## src/rtl/ctrl_pkg.sv

```systemverilog
// ctrl_pkg: shared definitions for the multicycle RISC controller.
//   - opcode map of the instruction set
//   - 3-bit FSM state encoding
//   - instruction-class enum produced by ctrl_decode
//   - branch-condition codes and the flag test that resolves them
package ctrl_pkg;

  localparam logic [4:0] OP_RR    = 5'b00000;
  localparam logic [4:0] OP_ADDI  = 5'b00001;
  localparam logic [4:0] OP_SUBI  = 5'b00010;
  localparam logic [4:0] OP_MOV   = 5'b00011;
  localparam logic [4:0] OP_LHI   = 5'b00100;
  localparam logic [4:0] OP_LLI   = 5'b00101;
  localparam logic [4:0] OP_LDRRI = 5'b00110;
  localparam logic [4:0] OP_LDRRR = 5'b00111;
  localparam logic [4:0] OP_STRRI = 5'b01000;
  localparam logic [4:0] OP_STRRR = 5'b01001;
  localparam logic [4:0] OP_OUTR  = 5'b01010;
  localparam logic [4:0] OP_HLT   = 5'b01011;
  localparam logic [4:0] OP_BCC   = 5'b11000;
  localparam logic [4:0] OP_BCS   = 5'b11001;
  localparam logic [4:0] OP_BNE   = 5'b11010;
  localparam logic [4:0] OP_BEQ   = 5'b11011;
  localparam logic [4:0] OP_BAL   = 5'b11100;

  typedef enum logic [2:0] {
    ST_IDLE   = 3'd0,
    ST_FETCH  = 3'd1,
    ST_DECODE = 3'd2,
    ST_EXEC   = 3'd3,
    ST_MEM    = 3'd4,
    ST_WB     = 3'd5,
    ST_HALT   = 3'd6
  } state_e;

  typedef enum logic [3:0] {
    CL_RR, CL_IMM, CL_LI, CL_MOV, CL_LD, CL_ST, CL_BR, CL_OUT, CL_HLT, CL_ILL
  } instr_class_e;

  typedef enum logic [2:0] {
    BC_NONE, BC_CC, BC_CS, BC_NE, BC_EQ, BC_AL
  } br_cond_e;

  // zc = {Z,C}. BAL is "always" but the PC+1 path is what the datapath
  // expects for it, so it never asserts Branch.
  function automatic logic br_taken(br_cond_e cond, logic [1:0] zc);
    logic taken;
    taken = 1'b0;
    case (cond)
      BC_CC:   taken = ~zc[0];
      BC_CS:   taken =  zc[0];
      BC_NE:   taken = ~zc[1];
      BC_EQ:   taken =  zc[1];
      default: taken = 1'b0;
    endcase
    return taken;
  endfunction

endpackage

```

## src/rtl/ctrl_decode.sv

```systemverilog
// ctrl_decode: combinational instruction decode.
//   opcode    in  5  instruction opcode
//   ALUopcode in  2  RR function select (bit0 = with carry, bit1 = subtract)
//   cls       out    instruction class
//   is_lhi    out 1  distinguishes LHI from LLI inside the LI class
//   alu_carry out 1  ALU uses carry-in (ADC/SBB)
//   alu_sub   out 1  ALU subtracts (SUB/SBB/SUBI)
//   br_cond   out    branch condition for the branch class
module ctrl_decode
  import ctrl_pkg::*;
(
  input  logic [4:0]   opcode,
  input  logic [1:0]   ALUopcode,
  output instr_class_e cls,
  output logic         is_lhi,
  output logic         alu_carry,
  output logic         alu_sub,
  output br_cond_e     br_cond
);

  always_comb begin
    cls       = CL_ILL;
    is_lhi    = 1'b0;
    alu_carry = 1'b0;
    alu_sub   = 1'b0;
    br_cond   = BC_NONE;
    case (opcode)
      OP_RR: begin
        cls       = CL_RR;
        alu_carry = ALUopcode[0];
        alu_sub   = ALUopcode[1];
      end
      OP_ADDI:  cls = CL_IMM;
      OP_SUBI: begin
        cls     = CL_IMM;
        alu_sub = 1'b1;
      end
      OP_MOV:   cls = CL_MOV;
      OP_LHI: begin
        cls    = CL_LI;
        is_lhi = 1'b1;
      end
      OP_LLI:   cls = CL_LI;
      OP_LDRRI, OP_LDRRR: cls = CL_LD;
      OP_STRRI, OP_STRRR: cls = CL_ST;
      OP_OUTR:  cls = CL_OUT;
      OP_HLT:   cls = CL_HLT;
      OP_BCC: begin cls = CL_BR; br_cond = BC_CC; end
      OP_BCS: begin cls = CL_BR; br_cond = BC_CS; end
      OP_BNE: begin cls = CL_BR; br_cond = BC_NE; end
      OP_BEQ: begin cls = CL_BR; br_cond = BC_EQ; end
      OP_BAL: begin cls = CL_BR; br_cond = BC_AL; end
      default:  cls = CL_ILL;
    endcase
  end

endmodule

```

## src/rtl/multicycle_controller.sv

```systemverilog
// multicycle_controller: FSM that sequences the multicycle RISC datapath.
// Branch/OutR/HLT/NOP take 2 cycles, stores 4, ALU/load/immediate ops 5.
// Waits in IDLE until start (or leaves at once when AUTO_START=1) so that
// memory can be preloaded first. HALT is only left through Rst.
//
// Ports:
//   clk, Rst (async, active-high), start (pulse, only honoured in IDLE)
//   opcode[4:0], ALUopcode[1:0], PSW_NZC[2:0] = {N,Z,C} from the datapath
//   memory-stage : ALUorNot, LIorMOV, MEMresource, WE_MEM, Buff_MEMIns
//   register file: WBresource, RBresource, oprandB, LI, PCplus1orWB, WE_RF
//   ALU          : Flag, ALUop, Buff_PSW
//   PC           : Branch, Jump[1:0] (reserved, always 0), Buff_PC
//   status       : done (HALT), busy (not IDLE and not HALT)
//
// Build option: define CTRL_PERF_CNT_EN to add instr_cnt[15:0] (retired
// instructions, one per Buff_PC pulse) and cycle_cnt[15:0] (busy cycles).
module multicycle_controller
  import ctrl_pkg::*;
#(
  parameter bit AUTO_START = 1'b0
) (
  input  logic       clk,
  input  logic       Rst,
  input  logic       start,
  input  logic [4:0] opcode,
  input  logic [1:0] ALUopcode,
  input  logic [2:0] PSW_NZC,
  output logic       ALUorNot,
  output logic       LIorMOV,
  output logic       MEMresource,
  output logic       WE_MEM,
  output logic       Buff_MEMIns,
  output logic       WBresource,
  output logic       RBresource,
  output logic       oprandB,
  output logic       LI,
  output logic       PCplus1orWB,
  output logic       WE_RF,
  output logic       Flag,
  output logic       ALUop,
  output logic       Buff_PSW,
  output logic       Branch,
  output logic [1:0] Jump,
  output logic       Buff_PC,
  output logic       done,
  output logic       busy
`ifdef CTRL_PERF_CNT_EN
  ,
  output logic [15:0] instr_cnt,
  output logic [15:0] cycle_cnt
`endif
);

  state_e       state, state_nxt;
  instr_class_e cls;
  br_cond_e     br_cond;
  logic         is_lhi, alu_carry, alu_sub;

  // N is not used by any branch condition of this instruction set.
  logic unused_n;
  assign unused_n = PSW_NZC[2];

  assign Jump = 2'b00;

  ctrl_decode u_decode (
    .opcode    (opcode),
    .ALUopcode (ALUopcode),
    .cls       (cls),
    .is_lhi    (is_lhi),
    .alu_carry (alu_carry),
    .alu_sub   (alu_sub),
    .br_cond   (br_cond)
  );

  always_ff @(posedge clk or posedge Rst) begin
    if (Rst) state <= ST_IDLE;
    else     state <= state_nxt;
  end

  // Outputs decode the registered state (plus the stable instruction
  // buffer), so an asynchronous reset forces every control low at once.
  always_comb begin
    state_nxt   = state;
    ALUorNot    = 1'b0;
    LIorMOV     = 1'b0;
    MEMresource = 1'b0;
    WE_MEM      = 1'b0;
    Buff_MEMIns = 1'b0;
    WBresource  = 1'b0;
    RBresource  = 1'b0;
    oprandB     = 1'b0;
    LI          = 1'b0;
    PCplus1orWB = 1'b0;
    WE_RF       = 1'b0;
    Flag        = 1'b0;
    ALUop       = 1'b0;
    Buff_PSW    = 1'b0;
    Branch      = 1'b0;
    Buff_PC     = 1'b0;
    done        = 1'b0;
    busy        = 1'b0;
    case (state)
      ST_IDLE: begin
        if (start || AUTO_START) state_nxt = ST_FETCH;
      end
      ST_FETCH: begin
        busy        = 1'b1;
        Buff_MEMIns = 1'b1;
        state_nxt   = ST_DECODE;
      end
      ST_DECODE: begin
        busy      = 1'b1;
        state_nxt = ST_EXEC;
        case (cls)
          CL_LI: begin
            LI         = is_lhi;
            RBresource = is_lhi;
          end
          CL_IMM: oprandB = 1'b1;
          CL_BR: begin
            Buff_PC   = 1'b1;
            Branch    = br_taken(br_cond, PSW_NZC[1:0]);
            state_nxt = ST_FETCH;
          end
          CL_OUT, CL_ILL: begin
            Buff_PC   = 1'b1;
            state_nxt = ST_FETCH;
          end
          CL_HLT: begin
            Buff_PC   = 1'b1;
            state_nxt = ST_HALT;
          end
          default: ;
        endcase
      end
      ST_EXEC: begin
        busy      = 1'b1;
        state_nxt = ST_MEM;
        case (cls)
          CL_RR, CL_IMM: begin
            Flag     = alu_carry;
            ALUop    = alu_sub;
            Buff_PSW = 1'b1;
          end
          // Address calculation is a plain add with PSW left untouched.
          CL_ST: RBresource = 1'b1;
          default: ;
        endcase
      end
      ST_MEM: begin
        busy      = 1'b1;
        state_nxt = ST_WB;
        case (cls)
          CL_LI:  ALUorNot = 1'b1;
          CL_MOV: begin
            ALUorNot = 1'b1;
            LIorMOV  = 1'b1;
          end
          CL_LD:  MEMresource = 1'b1;
          CL_ST: begin
            MEMresource = 1'b1;
            WE_MEM      = 1'b1;
            Buff_PC     = 1'b1;
            state_nxt   = ST_FETCH;
          end
          default: ;
        endcase
      end
      ST_WB: begin
        busy        = 1'b1;
        WE_RF       = 1'b1;
        PCplus1orWB = 1'b1;
        Buff_PC     = 1'b1;
        WBresource  = (cls == CL_LD);
        state_nxt   = ST_FETCH;
      end
      ST_HALT: begin
        done = 1'b1;
      end
      default: state_nxt = ST_IDLE;
    endcase
  end

`ifdef CTRL_PERF_CNT_EN
  // Buff_PC and busy are both low in HALT, so the counters freeze there;
  // the explicit state test keeps that true if the decode ever changes.
  always_ff @(posedge clk or posedge Rst) begin
    if (Rst) begin
      instr_cnt <= 16'd0;
      cycle_cnt <= 16'd0;
    end else if (state != ST_HALT) begin
      if (Buff_PC) instr_cnt <= instr_cnt + 16'd1;
      if (busy)    cycle_cnt <= cycle_cnt + 16'd1;
    end
  end
`endif

endmodule

```

## config.mk

```make
export PLATFORM = ihp-sg13g2
export DESIGN_NAME = multicycle_controller
export DESIGN_NICKNAME = d
export VERILOG_FILES = /design/src/rtl/ctrl_pkg.sv /design/src/rtl/ctrl_decode.sv /design/src/rtl/multicycle_controller.sv
export SDC_FILE = /design/constraint.sdc
export NUM_CORES = 1
export LEC_CHECK = 0
export BUFFER_PORTS_ARGS = -buffer_cell sg13g2_buf_2
export CORE_AREA = 18 18 81 84
export CTS_CLUSTER_DIAMETER = 150
export DETAILED_ROUTE_END_ITERATION = 10
export DIE_AREA = 0 0 99 102
export PLACE_DENSITY_LB_ADDON = 0.15
export SYNTH_ARGS = -nofsm -noshare
export SYNTH_HDL_FRONTEND = slang
export SYNTH_SLANG_ARGS = --single-unit
```

## constraint.sdc

```tcl
create_clock -name clk -period 1 [get_ports clk]
set_clock_uncertainty 0.1 [all_clocks]
set_input_delay 0 -clock clk [delete_from_list [all_inputs] [get_ports clk]]
set_output_delay 0 -clock clk [all_outputs]
set_load 0.01 [all_outputs]
```

==> impl_metrics.py, run 1 <==
metrics = {
    "worst_hold_path": {
        "hold_path.class": "input pin to asynchronous set/reset pin",
    },
    "power": {
        "leakage_nw": 172,
        "vdd_drop_max_mv": 4.23,
        "total_power_mw": 0.873,
        "power.density_nw_per_um2": 682,
    },
    "sta": {
        "drv_fanout": 0,
        "fmax_mhz": 1010,
        "relSlewSlack": 0.931,
        "period_needed_ps": 993,
        "setup_viol": 0,
        "worst_pin_slew_ps": 173,
        "slew_violations": 0,
        "finalHoldViolCount": 0,
        "rsz0062_at_grt": "true",
        "timing.final.crit_share": 0.993,
    },
    "floorplanning": {
        "fp-row-count": 17,
        "core-area_um2": 4010,
        "taps": 0,
        "die_h_um": 102,
        "ios": 33,
        "die_w_um": 99,
        "start_util": 0.237,
        "dieArea_um2": 10100,
    },
    "routing": {
        "wl_mm": 2.48,
        "wl_metal4_um": 19,
        "drtIter0Drc": 17,
        "wl_metal3_um": 922,
        "drc": 0,
        "wl_per_cell_um": 21.8,
        "routed_via_density": 5.16,
        "top_layer_used": "Metal4",
        "wirelength_metal2_mm": 1.54,
        "vias": 588,
        "dr.pass1.iters": 4,
        "antenna_left": 0,
    },
    "cells_and_area": {
        "layout-drive-gt1-share": 0.465,
        "regArea_um2": 152,
        "nNetsFinal": 128,
        "largest_register_ffs": 3,
        "reg_top3": "state x3",
        "postLayoutCoreUtil": 0.319,
        "area.growth.synth_to_final_pct": 34.5,
        "n_fill_cell": 298,
        "final_area_um2": 1280,
        "regMostFlops": "state",
        "n_antenna_cell": 0,
        "multi_input_area_um2": 679,
    },
    "synth": {
        "synthMuxAreaShare": 0.0573,
        "ys_types": 30,
        "synth_comb_area_leader": "simple AND/OR/NAND/NOR gates",
        "ys_warn_count": 1,
        "syn_area_um2": 951,
        "yosys-top-cells-count": "7 x nor3_1, 5 x nor4_2, 5 x o21ai_1",
        "postSynthCellCount": 75,
        "synth_most_common_cell": "nor3_1",
        "yosysTopAreaCell": "dfrbpq_1",
        "synthTopCellsByArea": "dfrbpq_1 15%, nor4_2 11%, nor3_1 6.7%",
        "synth-main-ff-cell": "dfrbpq_1",
        "synthXorXnorAreaFrac": 0.0305,
        "yosysSeqAreaShare": 0.155,
        "synth.ff_latch_count": 3,
        "synth_top_area_frac": 0.155,
        "avgSynthCellArea_um2": 12.7,
        "synth_compound_area_frac": 0.0916,
        "synth_simple_gate_area_frac": 0.506,
    },
    "worst_setup_path": {
        "required_ps": 900,
        "cp-start-kind": "register",
        "worstPathMaxFanout": 6,
        "cp-end-kind": "output pin",
        "critical_path_class": "register to output pin",
        "worst-endpoint-arrival_ps": 890,
    },
    "clock_tree": {
        "clk_latency_ps": 130,
        "cts_inserted_buffers": 3,
        "cts-htree-levels": 1,
        "clk_path_buf_depth": 2,
        "cts-root-buf": "buf_2",
        "cts_num_sinks": 3,
        "cts_tree": "built",
        "cts_hold_repair.buffers": 0,
        "clk_pin_slew_ps": 30,
    },
    "place": {
        "gp_routability_congestion": 0.479,
        "port_buffers": 29,
        "dpl_cell_area_um2": 1160,
        "post-dp-hpwl_mm": 2.01,
    },
    "global_route": {
        "grt_max_degree": 9,
        "grt_pass1_wl_mm": 3.96,
        "antenna_found_initial": 0,
        "grt_pass1_vias": 628,
        "grt_overflow": 0,
        "grtUsageTotal": 0.0358,
    },
    "outcome": {
        "status": "finished, final reports clean",
    },
    "job": {
        "drv_cap": 0,
    },
}
==> cell type report <==
| type | instances | share of cell area |
|---|---|---|
| repair buffers | 42 | 0.279 |
| clock inverters | 1 | 0.00426 |
| clock buffers | 3 | 0.0213 |
| flip-flops and latches | 3 | 0.119 |
| multi-input cells | 56 | 0.530 |
| inverters | 7 | 0.0340 |
| tie cells | 2 | 0.0113 |
==> metrics by stage <==
step           hold slack (ps)  worst slack [ps]  cells  TNS, ps
3_5_place_dp               107               128    102        0
3_3_place_gp               105               134    102        0
5_1_grt                   11.9             -67.2    114     -195
4_1_cts                   10.0             -10.8    108    -10.8
6_report                  10.2              6.64    114        0
2_1_floorplan            -30.1               178     76        0
==> metal layers <==
metal / vias up / global-route usage
Metal1: 333 / -
Metal2: 251 / 0.0978
Metal3: 4 / 0.0502
Metal4: 0 / 0
Metal5: - / 0
==> worst max-delay path, stage by stage (launching register included) <==
cell and delay (ps):
dfrbpq_2 200, nand2b_1 80, nor4_2 180, inv_2 70, nor4_2 110, buf_2 110
==> final timing paths <==
path                            slack (ps)                   end                 start  cells after the start
worst max-delay path                     7                  Flag  state[0]$_DFFE_PP0P_                      5
worst min-delay path                    10  state[1]$_DFFE_PP0P_                   Rst                      2
worst max register to register         130  state[0]$_DFFE_PP0P_  state[2]$_DFFE_PP0P_                      4
worst min register to register         320  state[2]$_DFFE_PP0P_  state[1]$_DFFE_PP0P_                      2
max in group asynchronous              770  state[0]$_DFFE_PP0P_                   Rst                      2
min in group clk                        50  state[0]$_DFFE_PP0P_                 start                      4
==> repair_timing <==
action | CTS | global route
pin swaps | 1 | 7
resized for setup | 2 | 4
endpoints found under the setup margin | 6 | 12
setup buffers | 2 | 6
==> cells in the final DEF, fill, tap and decap left out <==
master,count
nand2_1,3
inv_2,3
and3_1,1
nand2_2,1
or2_1,2
nor4_1,2
and2_1,2
a21oi_1,3
nand2b_1,3
and4_1,1
o21ai_1,5
a221oi_1,1
nand2b_2,3
nor2b_1,3
buf_2,32
xnor2_1,1
mux2_1,3
buf_1,13
nor3_2,2
dfrbpq_2,3
xor2_1,1
nor3_1,7
tielo,2
nor4_2,7
nor2_1,3
inv_1,5
nor2_2,1
or2_2,1
==> cell families after synthesis <==
kind of cell              after synthesis
and+or+nand+nor                        42
buffers and inverters                  15
AOI/OAI and AO/OA                       9
muxes                                   3
DFF                                     3
xor gates and xnor gates                2
other                                   1
==> power by group <==
part | total [mW] | internal [mW] | switching, mW
logic | 0.488 | 0.229 | 0.260
clock network | 0.0996 | 0.0614 | 0.0380
registers | 0.285 | 0.248 | 0.0367
(Power assumes the default switching activity.)
==> run 2: changes to the inputs <==
--- a/config.mk
+++ b/config.mk
@@ -11,6 +11,7 @@
 export DETAILED_ROUTE_END_ITERATION = 10
 export DIE_AREA = 0 0 99 102
 export PLACE_DENSITY_LB_ADDON = 0.15
+export RECOVER_POWER = 100
 export SYNTH_ARGS = -nofsm -noshare
 export SYNTH_HDL_FRONTEND = slang
 export SYNTH_SLANG_ARGS = --single-unit
==> run 2 against run 1 <==
  * Total power shrank 0.22%
  * Die area unchanged
  * Maximum frequency stayed put
  * Flip-flop and latch count stayed put
  * Clock-buffer cell count did not move
  * Register-to-register slack about the same
  * Critical path depth did not move
  * Critical path type unchanged
  * Largest cell class unchanged
  * Largest power group unchanged
==> impl_metrics.py, run 2 (synthesis results as in run 1) <==
metrics = {
    "clock_tree": {
        "cts_num_sinks": 3,
        "cts_hold_repair.buffers": 0,
        "cts_inserted_buffers": 3,
        "cts_tree": "built",
        "cts-root-buf": "buf_2",
        "clk_pin_slew_ps": 30,
        "cts-htree-levels": 1,
        "clk_latency_ps": 130,
        "clk_path_buf_depth": 2,
    },
    "power": {
        "switching_share": 0.384,
        "power.density_nw_per_um2": 682,
        "power_frac_seq": 0.327,
        "vdd_drop_max_mv": 4.23,
        "power_frac_comb": 0.558,
        "switching_power_mw": 0.334,
        "pwr-share-clk": 0.114,
        "p_int_mw": 0.537,
        "leakage_nw": 172,
    },
    "routing": {
        "dr.pass1.iters": 4,
        "drtIter0Drc": 17,
        "vias": 589,
        "wl_per_cell_um": 21.8,
        "wl_mm": 2.48,
        "drc": 0,
        "routed_via_density": 5.17,
        "antenna_left": 0,
    },
    "worst_setup_path": {
        "cp-start-kind": "register",
        "required_ps": 900,
        "worstPathMaxFanout": 6,
        "worst-endpoint-arrival_ps": 890,
        "cp-end-kind": "output pin",
        "critical_path_class": "register to output pin",
    },
    "cells_and_area": {
        "nNetsFinal": 128,
        "n_antenna_cell": 0,
        "final_cell_mix": "31 x buf_2, 14 x buf_1, 7 x nor3_1, 7 x nor4_2",
        "largest_register_ffs": 3,
        "mostFrequentLayoutCell": "buf_2",
        "area.growth.synth_to_final_pct": 34.4,
        "layout-drive-gt1-share": 0.456,
        "n_fill_cell": 299,
        "final_area_um2": 1280,
        "regMostFlops": "state",
        "reg_top3": "state x3",
        "postLayoutCoreUtil": 0.319,
    },
    "global_route": {
        "grt_max_degree": 9,
        "antenna_found_initial": 0,
        "grt_overflow": 0,
        "grtUsageTotal": 0.0358,
        "grt_pass1_wl_mm": 3.96,
        "grt_pass1_vias": 628,
    },
    "sta": {
        "relSlewSlack": 0.931,
        "setup_viol": 0,
        "fin_worst_hold_slack_ps": 10.2,
        "drv_fanout": 0,
        "slew_violations": 0,
        "timing.final.crit_share": 0.993,
        "fmax_mhz": 1010,
        "worst_pin_slew_ps": 173,
        "finalHoldViolCount": 0,
        "rsz0062_at_grt": "true",
        "fin_tns_setup_ps": 0,
        "period_needed_ps": 993,
    },
    "worst_hold_path": {
        "hold_path.class": "input pin to asynchronous set/reset pin",
    },
    "floorplanning": {
        "core-area_um2": 4010,
        "dieArea_um2": 10100,
        "die_h_um": 102,
        "taps": 0,
        "start_util": 0.237,
        "fp-row-count": 17,
        "ios": 33,
        "die_w_um": 99,
    },
    "place": {
        "port_buffers": 29,
        "post-dp-hpwl_mm": 2.01,
        "gp_routability_congestion": 0.479,
        "dpl_cell_area_um2": 1160,
    },
    "job": {
        "drv_cap": 0,
    },
    "outcome": {
        "status": "finished, final reports clean",
    },
}
run 2: worst paths after layout:
kind                                      start              endpoint  slack, ps  cells past startpoint
setup / recovery           state[0]$_DFFE_PP0P_                  Flag          7                      5
hold / removal                              Rst  state[1]$_DFFE_PP0P_         10                      2
setup reg to reg           state[2]$_DFFE_PP0P_  state[0]$_DFFE_PP0P_        130                      4
hold reg to reg            state[1]$_DFFE_PP0P_  state[2]$_DFFE_PP0P_        320                      2
max in group asynchronous                   Rst  state[0]$_DFFE_PP0P_        770                      2
min in group clk                          start  state[0]$_DFFE_PP0P_         50                      4
run 2: cell type report:
class                      instances  area [um^2]  share of cell area
inverter                           7         43.5              0.0341
tie                                2         14.5              0.0114
sequential                         3          152               0.119
multi-input combinational         56          679               0.531
timing repair buffer              42          356               0.278
clock inverter                     1         5.44             0.00426
clock buffer                       3         27.2              0.0213
run 2: critical path, cell delays in order, from the launching register on:
cell      delay (ps)
dfrbpq_2         200
nand2b_1          80
nor4_2           180
inv_2             70
nor4_2           110
buf_2            110
run 2: power by group through the flow:
stage               Sequential (mW)  Clock [mW]  Combinational [mW]
floorplan                     0.275           0               0.296
global placement              0.280           0               0.435
detailed placement            0.283           0               0.433
CTS                           0.287       0.104               0.447
global route                  0.291       0.111               0.547
finish                        0.285      0.0996               0.486
run 2: metrics by stage:
step                total power, mW  setup WS (ps)  instances
finish                        0.871           6.64        114
global placement              0.715            134        102
CTS                           0.838          -10.8        108
floorplan                     0.571            178         76
detailed placement            0.716            128        102
global route                  0.949          -67.2        114
run 2: timing repair:
| action | CTS | global route |
|---|---|---|
| endpoints found under the hold margin | 0 | 0 |
| pin swaps | 1 | 7 |
| resized for setup | 2 | 4 |
| setup buffers | 2 | 6 |
| cloned | 0 | 0 |
| endpoints found under the setup margin | 6 | 12 |
run 2: routing by layer:
metal | vias to the layer above | wire (um) | GRT usage | part of all wire
Metal1 | 333 | - | - | -
Metal2 | 252 | 1540 | 0.0978 | 0.62
Metal3 | 4 | 922 | 0.0502 | 0.37
Metal4 | 0 | 19 | 0 | 0.0077
Metal5 | - | 0 | 0 | 0
